`src/rtl/port_egress_rx.sv`:
```
// Egress receiver for one switch output: per-port legality check, DEPTH-entry FIFO,
// registered valid/ready head stage, and saturating receive/drop/error statistics.
module port_egress_rx #(
    parameter int PORT_ID      = 0,
    parameter int PACKET_WIDTH = 16,
    parameter int DEPTH        = 8,
    parameter int CNT_W        = 16
) (
    input  logic                      clk,
    input  logic                      rst,
    input  logic                      sw_valid,
    input  logic [PACKET_WIDTH-1:0]   sw_data,
    input  logic [1:0]                sw_type,
    output logic                      sw_ready,
    output logic                      m_valid,
    output logic [PACKET_WIDTH-1:0]   m_data,
    output logic [1:0]                m_type,
    input  logic                      m_ready,
    output logic [CNT_W-1:0]          rx_cnt,
    output logic [CNT_W-1:0]          drop_cnt,
    output logic [CNT_W-1:0]          err_cnt,
    output logic                      err_sticky,
    input  logic                      err_clr,
    output logic [$clog2(DEPTH):0]    fifo_count
);

    localparam int AW = $clog2(DEPTH);
    localparam int OW = AW + 1;
    localparam int EW = PACKET_WIDTH + 2;

    typedef enum logic {
        EMPTY = 1'b0,
        HOLD  = 1'b1
    } state_t;

    function automatic logic [2:0] ones4(input logic [3:0] v);
        return 3'(v[0]) + 3'(v[1]) + 3'(v[2]) + 3'(v[3]);
    endfunction

    state_t          state, state_nx;
    logic [EW-1:0]   mem [DEPTH];
    logic [AW-1:0]   wr_ptr, rd_ptr;
    logic [OW-1:0]   used;
    logic            full, empty, pop;
    logic [3:0]      src, tgt;
    logic [2:0]      src_ones, tgt_ones;
    logic            type_ok, legal;
    logic            accept, drop_evt, err_evt;

    assign src      = sw_data[3:0];
    assign tgt      = sw_data[7:4];
    assign src_ones = ones4(src);
    assign tgt_ones = ones4(tgt);

    // NOTE: every combinational output gets a default first so no path infers a latch.
    always_comb begin
        type_ok = 1'b0;
        case (sw_type)
            2'd0:    type_ok = (tgt_ones == 3'd1);
            2'd1:    type_ok = (tgt_ones >= 3'd2);
            2'd2:    type_ok = (tgt == 4'hF);
            default: type_ok = 1'b0;
        endcase
        legal = tgt[PORT_ID] && (src_ones == 3'd1) && type_ok;
    end

    assign full     = (used == OW'(DEPTH));
    assign empty    = (used == '0);
    assign sw_ready = !full;

    // Full is judged on pre-pop occupancy; a same-cycle pop still frees the slot.
    assign err_evt  = sw_valid && !legal;
    assign accept   = sw_valid && legal && (!full || pop);
    assign drop_evt = sw_valid && legal && full && !pop;

    // NOTE: sequential state uses non-blocking assignments so all registers update together.
    always_ff @(posedge clk) begin
        if (rst) begin
            state <= EMPTY;
        end else begin
            state <= state_nx;
        end
    end

    always_comb begin
        state_nx = state;
        pop      = 1'b0;
        case (state)
            EMPTY: begin
                if (!empty) begin
                    pop      = 1'b1;
                    state_nx = HOLD;
                end
            end
            HOLD: begin
                if (m_ready) begin
                    if (!empty) begin
                        pop = 1'b1;
                    end else begin
                        state_nx = EMPTY;
                    end
                end
            end
            default: state_nx = EMPTY;
        endcase
    end

    assign m_valid = (state == HOLD);

    // NOTE: the storage array is not reset; pointers and occupancy define what is valid.
    always_ff @(posedge clk) begin
        if (accept) begin
            mem[wr_ptr] <= {sw_type, sw_data};
        end
    end

    always_ff @(posedge clk) begin
        if (rst) begin
            wr_ptr <= '0;
            rd_ptr <= '0;
            used   <= '0;
        end else begin
            if (accept) begin
                wr_ptr <= wr_ptr + 1'b1;
            end
            if (pop) begin
                rd_ptr <= rd_ptr + 1'b1;
            end
            case ({accept, pop})
                2'b10:   used <= used + 1'b1;
                2'b01:   used <= used - 1'b1;
                default: used <= used;
            endcase
        end
    end

    // Head register: loads from storage whenever the FSM pops, otherwise holds steady.
    always_ff @(posedge clk) begin
        if (rst) begin
            m_data <= '0;
            m_type <= '0;
        end else if (pop) begin
            {m_type, m_data} <= mem[rd_ptr];
        end
    end

    assign fifo_count = used + OW'(state == HOLD);

    always_ff @(posedge clk) begin
        if (rst) begin
            rx_cnt   <= '0;
            drop_cnt <= '0;
            err_cnt  <= '0;
        end else begin
            if (accept && (rx_cnt != '1)) begin
                rx_cnt <= rx_cnt + 1'b1;
            end
            if (drop_evt && (drop_cnt != '1)) begin
                drop_cnt <= drop_cnt + 1'b1;
            end
            if (err_evt && (err_cnt != '1)) begin
                err_cnt <= err_cnt + 1'b1;
            end
        end
    end

    // A new error outranks a simultaneous clear.
    always_ff @(posedge clk) begin
        if (rst) begin
            err_sticky <= 1'b0;
        end else if (err_evt) begin
            err_sticky <= 1'b1;
        end else if (err_clr) begin
            err_sticky <= 1'b0;
        end
    end

endmodule

```
`config.mk`:
```
export PLATFORM = ihp-sg13g2
export DESIGN_NAME = port_egress_rx
export DESIGN_NICKNAME = d
export VERILOG_FILES = /design/src/rtl/port_egress_rx.sv
export SDC_FILE = /design/constraint.sdc
export NUM_CORES = 1
export LEC_CHECK = 0
export BUFFER_PORTS_ARGS = -buffer_cell sg13g2_buf_2
export CORE_MARGIN = 20
export CORE_UTILIZATION = 43
export CTS_CLUSTER_SIZE = 4
export DETAILED_ROUTE_END_ITERATION = 7
export PLACE_DENSITY = 0.73
export SYNTH_ARGS = -nofsm -noshare
export SYNTH_HDL_FRONTEND = slang
export SYNTH_SLANG_ARGS = --single-unit
```
`constraint.sdc`:
```
create_clock -name clk -period 1.5 [get_ports clk]
set_input_delay 0.075 -clock clk [delete_from_list [all_inputs] [get_ports clk]]
set_output_delay 0.075 -clock clk [all_outputs]
set_load 0.01 [all_outputs]
```
---- Yosys cells after proc, flatten, opt, wreduce, memory -nomap -nowiden ----
Memories as Yosys holds them, arrays and structs flattened. A register that Yosys moved wholly into a read port is not among the register bits.
Cells that the tools add are included.
storage, ports and cells
  flip-flop bits (word level) ............. 60
  RAM bits ................................ 144
  input bits .............................. 23
  output and inout port bits .............. 73
  memories ................................ 1
operators by class
  add/subtract/negate cells ............... 14
  magnitude comparators ................... 1
  equal/unequal tests ..................... 11
  multiplexer cells ....................... 11
  bitwise logic cells ..................... 1
  reduce and logical (&&, ||, !) cells .... 18
memories
  name  depth  width  read ports  clocked after memory_dff  wr ports  RTL line  source
  mem   8      18     1           1                         1         41        logic [EW-1:0] mem [DEPTH];
operator list
  kind                                                               number
  adder 16 x 1 -> 16 bit, second input constant                      3
  inequality test 16 bit, second input constant                      3
  logical AND 1 bit                                                  10
  == test 4 bit, second input constant                               2
  case mux 4 bit (2 select lines)                                    1
  two-way mux 1 bit                                                  7
  adder 2 x 1 -> 3 bit                                               2
  adder 3 x 1 -> 3 bit                                               2
  adder 3 x 1 -> 3 bit, second input constant                        2
  == test 3 x 1 -> 1 bit, second input constant                      2
  adder 1 x 1 -> 2 bit                                               2
  adder 4 x 1 -> 4 bit                                               1
  adder 4 x 1 -> 4 bit, second input constant                        1
  == test 2 x 1 -> 1 bit, second input constant                      2
  == test 2 bit, second input constant                               2
  zero test 4 bit                                                    1
  case mux 1 bit (2 select lines)                                    2
  nonzero test 2 bit                                                 2
  subtractor 4 x 1 -> 4 bit, second input constant                   1
  greater-or-equal comparator 3 x 2 -> 1 bit, second input constant  1
  zero test 1 bit                                                    3
  case mux 1 bit (3 select lines)                                    1
  zero test 2 bit                                                    1
  logical OR 1 bit                                                   1
  NOT 1 bit                                                          1

---- Depth between registers and ports, before layout ----
Gate-level depths: netlist of run 1.
  depth in word-level cells ............... 10
  mapped depth ............................ 12
  mapped depth without buffers ............ 7

---- Worst setup path before layout of run 1 ----
Ideal clock, no wire load.
  path kind ............................... flip-flop to flip-flop
  start point ............................. register state, in the netlist m_valid
  end point ............................... memory mem[5][16] (netlist bit)
  library setup time ...................... 122 ps
  arrival time ............................ 1316 ps
  required time ........................... 1378 ps
  setup slack ............................. 62 ps
  cell stages (with the launch flop) ...... 10
  clock period less this slack ............ 1438 ps
  cell sequence ........................... dfrbpq_1 > nor2b_1 > nand3_1 > and3_1 > buf_8 > and2_1 > nand4_1 > buf_4 > buf_4 > mux2_1
on the way
  word-level cells in the longest chain between the ends .. 6
ends and longest elaborated chain
  item                                       RTL line  source
  start, declared                            40        state_t state, state_nx;
  start signal, assigned                     81        state <= state_nx;
  NOT 1 bit                                  n/a
  case mux 1 bit (2 select lines) *          88        case (state)
  logical OR 1 bit *                         73        assign accept = sw_valid && legal && (!full || pop);
  logical AND 1 bit *                        73
  two-way mux 1 bit *                        112       if (accept) begin
  two-way mux 1 bit (not written as such) *  113       mem[wr_ptr] <= {sw_type, sw_data};
  end, declared                              41
Mark *: on every way between the ends. The rest lies on a longest branch, timed or not.

---- Worst setup path in the final report of run 1 ----
  start point ............................. register used[0]
  end point ............................... register drop_cnt[7]
on the way
  word-level cells in the longest chain between the ends .. 7
  elaborated cells on any way between the ends .. 9
  those cells by class .................... eq/ne (1); mux (3); reduce/logical (5)
ends and longest elaborated chain
  item                             RTL line  source
  start, declared                  43        logic [OW-1:0] used;
  start signal, assigned           130       2'b10: used <= used + 1'b1;
  start signal, assigned           131       2'b01: used <= used - 1'b1;
  start signal, assigned           132       default: used <= used;
  zero test 4 bit                  68        assign empty = (used == '0);
  two-way mux 1 bit                90, 97
  two-way mux 1 bit                96        if (m_ready) begin
  case mux 1 bit (2 select lines)  88
  zero test 1 bit                  74        assign drop_evt = sw_valid && legal && full && !pop;
  logical AND 1 bit *              74
  logical AND 1 bit *              158       if (drop_evt && (drop_cnt != '1)) begin
  end signal, assigned             159       drop_cnt <= drop_cnt + 1'b1;
  end, declared                    20        output logic [CNT_W-1:0] drop_cnt,
Marked as above.
A chain may end at the register's enable or synchronous reset.

==> results of run 1 <==
-- cell type report --
cell class              instances  area (µm²)  area share
inverters                      24       130.6    0.005028
multi-input cells             577        7880      0.3033
tie cells                     222        1611     0.06202
clock buffers                  65        2752      0.1059
repair buffers                272        2723      0.1048
flip-flops and latches        222       10880      0.4186
clock inverters                 1       7.258   0.0002793
-- logic make-up (layout without fill, tap and decap cells) --
logic type	count (synthesis)	in the layout	synth area share
other	1	222	0.0003669
and+or+nand+nor	269	269	0.1214
AOI/OAI and AO/OA	89	89	0.04247
DFF	222	222	0.5498
muxes	183	183	0.2042
xor gates and xnor gates	36	36	0.02642
buffers and inverters	108	362	0.05540
-- state kept, by name, summed over array words and instances (netlist names) --
register / flops
mem: 144
drop_cnt: 16
err_cnt: 16
m_data: 16
rx_cnt: 16
used: 4
rd_ptr: 3
wr_ptr: 3
m_type: 2
err_sticky: 1
m_valid: 1
-- cell usage after synthesis --
cell and n:
mux4_1 36, a22oi_1 1, inv_1 24, mux2_1 147, a21oi_2 2, a21oi_1 45
buf_8 13, nand3_1 26, nor2b_1 30, and3_1 3, and4_1 6, xnor2_1 18
or2_1 9, nor3_2 1, or3_1 9, dfrbpq_1 222, and2_1 13, nand2_1 36
or4_1 4, buf_1 48, nor2_1 82, nor3_1 7, nor4_1 8, buf_16 1
a221oi_1 3, buf_4 12, tiehi 1, a21o_1 1, xor2_1 18, nand2b_1 5
nand4_1 28, buf_2 10, nand2_2 2, o21ai_1 37
-- cells in the final DEF, fill, tap and decap left out, types with 28 or more instances in the layout --
cell      count
nor2_1       80
dfrbpq_1    222
nand4_1      28
mux4_1       36
tiehi       222
nand2_1      36
a21oi_1      45
buf_1       112
buf_8        29
buf_2       118
o21ai_1      37
nor2b_1      30
mux2_1      147
buf_16       57
-- worst max-delay path, delay by kind of cell (launching register included) --
family                 cells  cell delay (ns)
AND/OR/NAND/NOR            6             0.72
flip-flops                 1             0.18
buffers and inverters      2             0.20
multiplexers               1             0.19
-- layer usage --
| layer | up-vias | share of wire | global-route usage |
|---|---|---|---|
| Metal1 | 4145 | - | - |
| Metal4 | 0 | 0.012 | 0 |
| Metal3 | 78 | 0.44 | 0.1150 |
| Metal5 | - | 0 | 0 |
| Metal2 | 3458 | 0.55 | 0.1856 |
-- metrics by stage --
| step | worst slack, ns | cell area, µm² |
|---|---|---|
| floorplan | 0.06187 | 21380 |
| global placement | -0.2498 | 22710 |
| detailed placement | -0.3328 | 22710 |
| CTS | -0.001342 | 25770 |
| global route | -0.004231 | 25980 |
| finish | 0.09546 | 25980 |
-- worst paths after layout --
check | slack, ns | end | start
worst max-delay path | 0.1 | drop_cnt[7] | used[0]
worst min-delay path | 0.03 | mem[2][15] | sw_data[15]
worst max register to register | 0.1 | drop_cnt[7] | used[0]
worst min register to register | 0.28 | mem[6][4] | mem[6][4]
-- power by group --
part	switching [W]	total [W]	internal [W]
Clock	0.00225	0.00806	0.00581
Combinational	0.00112	0.00246	0.00134
Sequential	0.000161	0.00878	0.00862
Total	0.00353	0.0193	0.0158
-- repair_timing --
action | CTS | global route
resized for setup | 4 | 15
setup buffers | 11 | 13
pin swaps | 7 | 14
hold buffers | 9 | 1
endpoints found under the setup margin | 130 | 142
endpoints found under the hold margin | 37 | 1
==> qor.tcl, run 1 <==
set qor(clock_sinks) 222
set qor(antenna_found_initial) 0
set qor(hpwl_mm) 26.11
set qor(final_hold_violating_endpoints) 0
set qor(root_buffer) {buf_8}
set qor(timing.critical_path.fanout_max) 6
set qor(fin_skew_ns) 0.009505
set qor(min_period_over_period) 0.9364
set qor(place_congestion) 0.5135
set qor(cts_max_path_buffers) 3
set qor(port_buffers) 95
set qor(nets_final) 1407
set qor(timing.setup.critical_path_class) {register to register}
set qor(nFillCells) 2280
set qor(ant_diodes) 0
set qor(tap_cells) 0
set qor(hold_slack_ns) 0.03191
set qor(first_pass_grt_wire_length_mm) 56.48
set qor(cts.reportedPaths.clkPinSlew_ns) 0.02
set qor(insertion_delay_ns) 0.33
set qor(synth_area_per_cell_um2) 21.78
set qor(syn-instance-count) 908
set qor(routedLengthmetal2_mm) 19.97
set qor(max_slew_margin) 0.8702
set qor(post_synth_instance_area_mm2) 0.01978
set qor(stdcell_count) 1383
set qor(min_path_type) {input pin to register}
set qor(ratio_of_cells_with_drive_above_1_in_the_final_layout) 0.1670
set qor(ir_worst_vdd_uv) 8406
set qor(seq_area_frac_synth) 0.5498
set qor(achievable-frequency_ghz) 0.7120
set qor(routed_wire_length_per_instance_um) 26.18
set qor(power.total_w) 0.01930
set qor(yosysUniqueCellTypes) 34
set qor(tritoncts) {built}
set qor(tmin_final_ns) 1.405
set qor(drt-vias-per-instance) 5.554
set qor(number_of_max_fanout_violations_in_the_final_report) 0
set qor(drt_wirelength_mm) 36.21
set qor(residual_drc_count) 0
set qor(path_cells) {nor3_2 > buf_1 > nand2_1 > nor2_2 > and4_1 > nand2_2 > buf_1 > nor3_1 > mux2_1}
set qor(detail_route.iter0.violations) 364
set qor(worst-endpoint-arrival_ns) 1.61
set qor(postRouteAntennaNets) 0
set qor(cpPeakStageDelay_ns) 0.19
set qor(worstRegToRegCells) 9
set qor(critical_path.endpoint_type) {register}
set qor(grt_usage) 0.07327
set qor(finalCoreUtilization) 0.5733
set qor(floorplan.die.height_um) 254.5
set qor(worst_path_max_delay_cell) {mux2_1}
set qor(grt_start_max_net_pins) 9
set qor(ys_warn_count) 1
set qor(vias) 7681
set qor(worst_setup_path_start_kind) {register}
set qor(gr_overflow_total) 0
set qor(wl_metal3_mm) 15.80
set qor(maxCapViolations) 0
set qor(fin_setup_tns_ns) 0
set qor(syn2layout_area_growth_pct) 31.34
set qor(postSynthRegisterBits) 222
set qor(core_region_area_mm2) 0.04532
set qor(worst-endpoint-required_ns) 1.70
set qor(first_global_vias) 8129
set qor(power.density_mw_per_mm2) 742.8
set qor(h_tree_depth) 3
set qor(run_status) {finished, final reports clean}
set qor(total_leakage_power_nw) 1406
set qor(min_path_cells) 2
set qor(area_leader_netlist) {dfrbpq_1}
set qor(pin_count) 96
set qor(drv_slew) 0
set qor(dieArea_mm2) 0.06476
set qor(die_w_um) 254.5
set qor(netlist.area_leader.share) 0.5498
set qor(library_cell_appearing_most_often_on_the_critical_path) {buf_1}
set qor(initial_core_util) 0.4365
set qor(rows) 56
set qor(netlist_top_cells_area) {dfrbpq_1, mux2_1, mux4_1}
set qor(final_setup_violations) 0
set qor(place.detailed.instances) 1285
set qor(metal4_wirelength_um) 446
set qor(timing_worst_slew_pin_value_ns) 0.3255
set qor(tritoncts.num_buffers) 65
set qor(dr.pass1.iters) 5
Power figures use the tool's default switching activity.
==> run 2: changes to the inputs <==
==> constraint.sdc (replaced) <==
create_clock -name clk -period 1.5 [get_ports clk]
set_input_delay 0.3 -clock clk [delete_from_list [all_inputs] [get_ports clk]]
set_output_delay 0.3 -clock clk [all_outputs]
set_load 0.01 [all_outputs]
==> run 2 against run 1 <==
  * The flow now finishes with violations (negative setup slack)
  * Routed wire length fell by 0.41%
  * Hold slack improved by 0.13 ns
  * Clock skew fell by 0.0012 ns
  * Register-to-register slack got worse by 0.07 ns
  * Count of clock-buffer cells in the layout did not move
  * Global-route usage barely moved
  * Critical path type is now input pin to register
  * Critical endpoint is now mem[6][13]
==> qor.tcl, run 2 (synthesized netlist as in run 1, its figures left out) <==
set qor(hold_path_startpoint) {rst}
set qor(final_hold_violating_endpoints) 0 ;# unchanged
set qor(largest-register) {mem}
set qor(nFillCells) 2242 ;# -1.7%
set qor(root_buffer) {buf_8}
set qor(die_w_um) 254.5 ;# unchanged
set qor(worstRegToRegCells) 9 ;# unchanged
set qor(postRouteAntennaNets) 0 ;# unchanged
set qor(dr.pass1.iters) 5 ;# unchanged
set qor(layout_setup_ws_ns) -0.02892 ;# -0.1244 ns
set qor(ir_worst_vdd_uv) 10950 ;# +30%
set qor(timing.rr.end) {mem[6][13]}
set qor(tmin_final_ns) 1.529 ;# +0.1244 ns
set qor(drv_slew) 0 ;# unchanged
set qor(number_of_max_fanout_violations_in_the_final_report) 0 ;# unchanged
set qor(gr-max-usage-layer) {Metal2}
set qor(power.density_mw_per_mm2) 742.1 ;# about the same
set qor(min_path_cells) 2 ;# unchanged
set qor(initial_core_util) 0.4365 ;# unchanged
set qor(fin_skew_ns) 0.008314 ;# -0.001190 ns
set qor(stdcell_count) 1371 ;# -0.87%
set qor(worst-endpoint-arrival_ns) 1.73 ;# +0.12 ns
set qor(timing.critical_path.fanout_max) 8 ;# +2
set qor(largest_register_ffs) 144 ;# unchanged
set qor(tritoncts.num_buffers) 65 ;# unchanged
set qor(hpwl_mm) 26.26 ;# +0.57%
set qor(tritoncts) {built}
set qor(h_tree_depth) 3 ;# unchanged
set qor(ant_diodes) 0 ;# unchanged
set qor(gr-usage-metal4) 0.0002011 ;# +0.0002011
set qor(port_buffers) 95 ;# unchanged
set qor(grt_usage) 0.07316 ;# -0.0001033
set qor(drt_wirelength_mm) 36.06 ;# -0.41%
set qor(placement.setup.worst_slack_ns) -0.3893 ;# -0.05655 ns
set qor(r2r_slack_ns) 0.03 ;# -0.07 ns
set qor(clock_sinks) 222 ;# unchanged
set qor(routed_wire_length_per_instance_um) 26.30 ;# +0.46%
set qor(final_cell_mix) {dfrbpq_1, tiehi, mux2_1}
set qor(rr_startpoint) {m_valid}
set qor(grt_setup_unrepaired) {true}
set qor(timing_worst_slew_pin_value_ns) 0.2797 ;# -0.04588 ns
set qor(place.detailed.instances) 1287 ;# +0.16%
set qor(dieArea_mm2) 0.06476 ;# unchanged
set qor(grt_start_max_net_pins) 9 ;# unchanged
set qor(worst_path_max_delay_cell) {or4_1}
set qor(grt.metal3_usage) 0.1127 ;# -0.002358
set qor(core_region_area_mm2) 0.04532 ;# unchanged
set qor(run_status) {finished with violations}
set qor(hold_slack_ns) 0.1594 ;# +0.1275 ns
set qor(antenna_found_initial) 0 ;# unchanged
set qor(critical_path.endpoint_type) {register}
set qor(first_pass_grt_wire_length_mm) 56.38 ;# -0.18%
set qor(vias) 7649 ;# -0.42%
set qor(hold_buffer_count_at_cts) 0 ;# -9
set qor(fin_setup_tns_ns) -0.2608 ;# -0.2608 ns
set qor(cts.reportedPaths.clkPinSlew_ns) 0.02 ;# about the same
set qor(drt-vias-per-instance) 5.579 ;# +0.46%
set qor(insertion_delay_ns) 0.33 ;# about the same
set qor(pin_count) 96 ;# unchanged
set qor(rows) 56 ;# unchanged
set qor(first_global_vias) 8093 ;# -0.44%
set qor(path_cells) {buf_16 > o21ai_1 > and2_1 > a221oi_1 > o21ai_1 > buf_8 > nand2_2 > buf_2 > or4_1 > buf_8 > mux2_1}
set qor(residual_drc_count) 0 ;# unchanged
set qor(timing.setup.critical_path_class) {input pin to register}
set qor(floorplan.die.height_um) 254.5 ;# unchanged
set qor(max_slew_margin) 0.8885 ;# +0.01830
set qor(place_congestion) 0.5062 ;# -1.4%
set qor(gr_overflow_total) 0 ;# unchanged
set qor(min_period_over_period) 1.019 ;# +0.08292
set qor(tap_cells) 0 ;# unchanged
set qor(power.total_w) 0.01929 ;# about the same
set qor(syn2layout_area_growth_pct) 31.41 ;# about the same
set qor(final_setup_violations) 18 ;# +18
set qor(maxCapViolations) 0 ;# unchanged
set qor(achievable-frequency_ghz) 0.6541 ;# -8.1%
set qor(cts_max_path_buffers) 3 ;# unchanged
set qor(min_path_type) {input pin to register}
set qor(nets_final) 1395 ;# -0.85%
set qor(violations) {negative setup slack}
set qor(worst-endpoint-required_ns) 1.70 ;# about the same
set qor(total_leakage_power_nw) 1417 ;# +0.79%
set qor(cpPeakStageDelay_ns) 0.28 ;# +0.09 ns
set qor(ratio_of_cells_with_drive_above_1_in_the_final_layout) 0.1751 ;# +0.008027
set qor(detail_route.iter0.violations) 292 ;# -20%
set qor(worst_setup_path_start_kind) {input pin}
set qor(hold_path_end) {rx_cnt[7]}
set qor(grt_util_metal2) 0.1879 ;# +0.002347
## run 2: worst max-delay path by stage
stage / from / end / depth (start not counted)
detailed placement: sw_data[7] / mem[0][12] / 11
global placement: sw_data[7] / mem[0][12] / 11
floorplan: sw_data[2] / mem[3][10] / 11
global route: sw_data[6] / mem[6][13] / 11
finish: sw_data[6] / mem[6][13] / 11
CTS: sw_data[7] / mem[6][2] / 11
## run 2: timing repair
item / in CTS / in global routing
pin swaps: 1 / 15
setup buffers: 0 / 19
gates resized for setup: 3 / 36
gates cloned: 0 / 0
setup endpoints to repair: 19 / 149
## run 2: layer usage
metal	wire length, µm	up-vias	part of all wire
Metal1	-	4126	-
Metal2	20200	3393	0.56
Metal3	15250	130	0.42
Metal4	612	0	0.017
Metal5	0	-	0
## run 2: layout make-up
class | count | area [µm²] | area share
clock inverters | 1 | 7.258 | 0.0002792
tie cells | 222 | 1611 | 0.06199
repair buffers | 260 | 2751 | 0.1058
multi-input cells | 577 | 7865 | 0.3026
inverters | 24 | 130.6 | 0.005026
flip-flops and latches | 222 | 10880 | 0.4184
clock buffers | 65 | 2752 | 0.1059
## run 2: metrics by stage
| step | util | area (µm²) |
|---|---|---|
| 6_report | 0.5736 | 25990 |
| 5_1_grt | 0.5736 | 25990 |
| 4_1_cts | 0.5641 | 25560 |
| 3_5_place_dp | 0.5028 | 22790 |
| 3_3_place_gp | 0.5028 | 22790 |
| 2_1_floorplan | - | 21590 |
## run 2: where the power goes
group / total, W / internal (W) / switching [W]
Sequential: 0.00878 / 0.00862 / 0.000163
Combinational: 0.00247 / 0.00136 / 0.00112
Clock: 0.00804 / 0.00581 / 0.00223
## run 2: critical path, delay by kind of cell
| kind | cells | cell delay (ns) |
|---|---|---|
| simple gates | 3 | 0.48 |
| buf+inv | 4 | 0.42 |
| compound gates | 3 | 0.40 |
| mux | 1 | 0.14 |
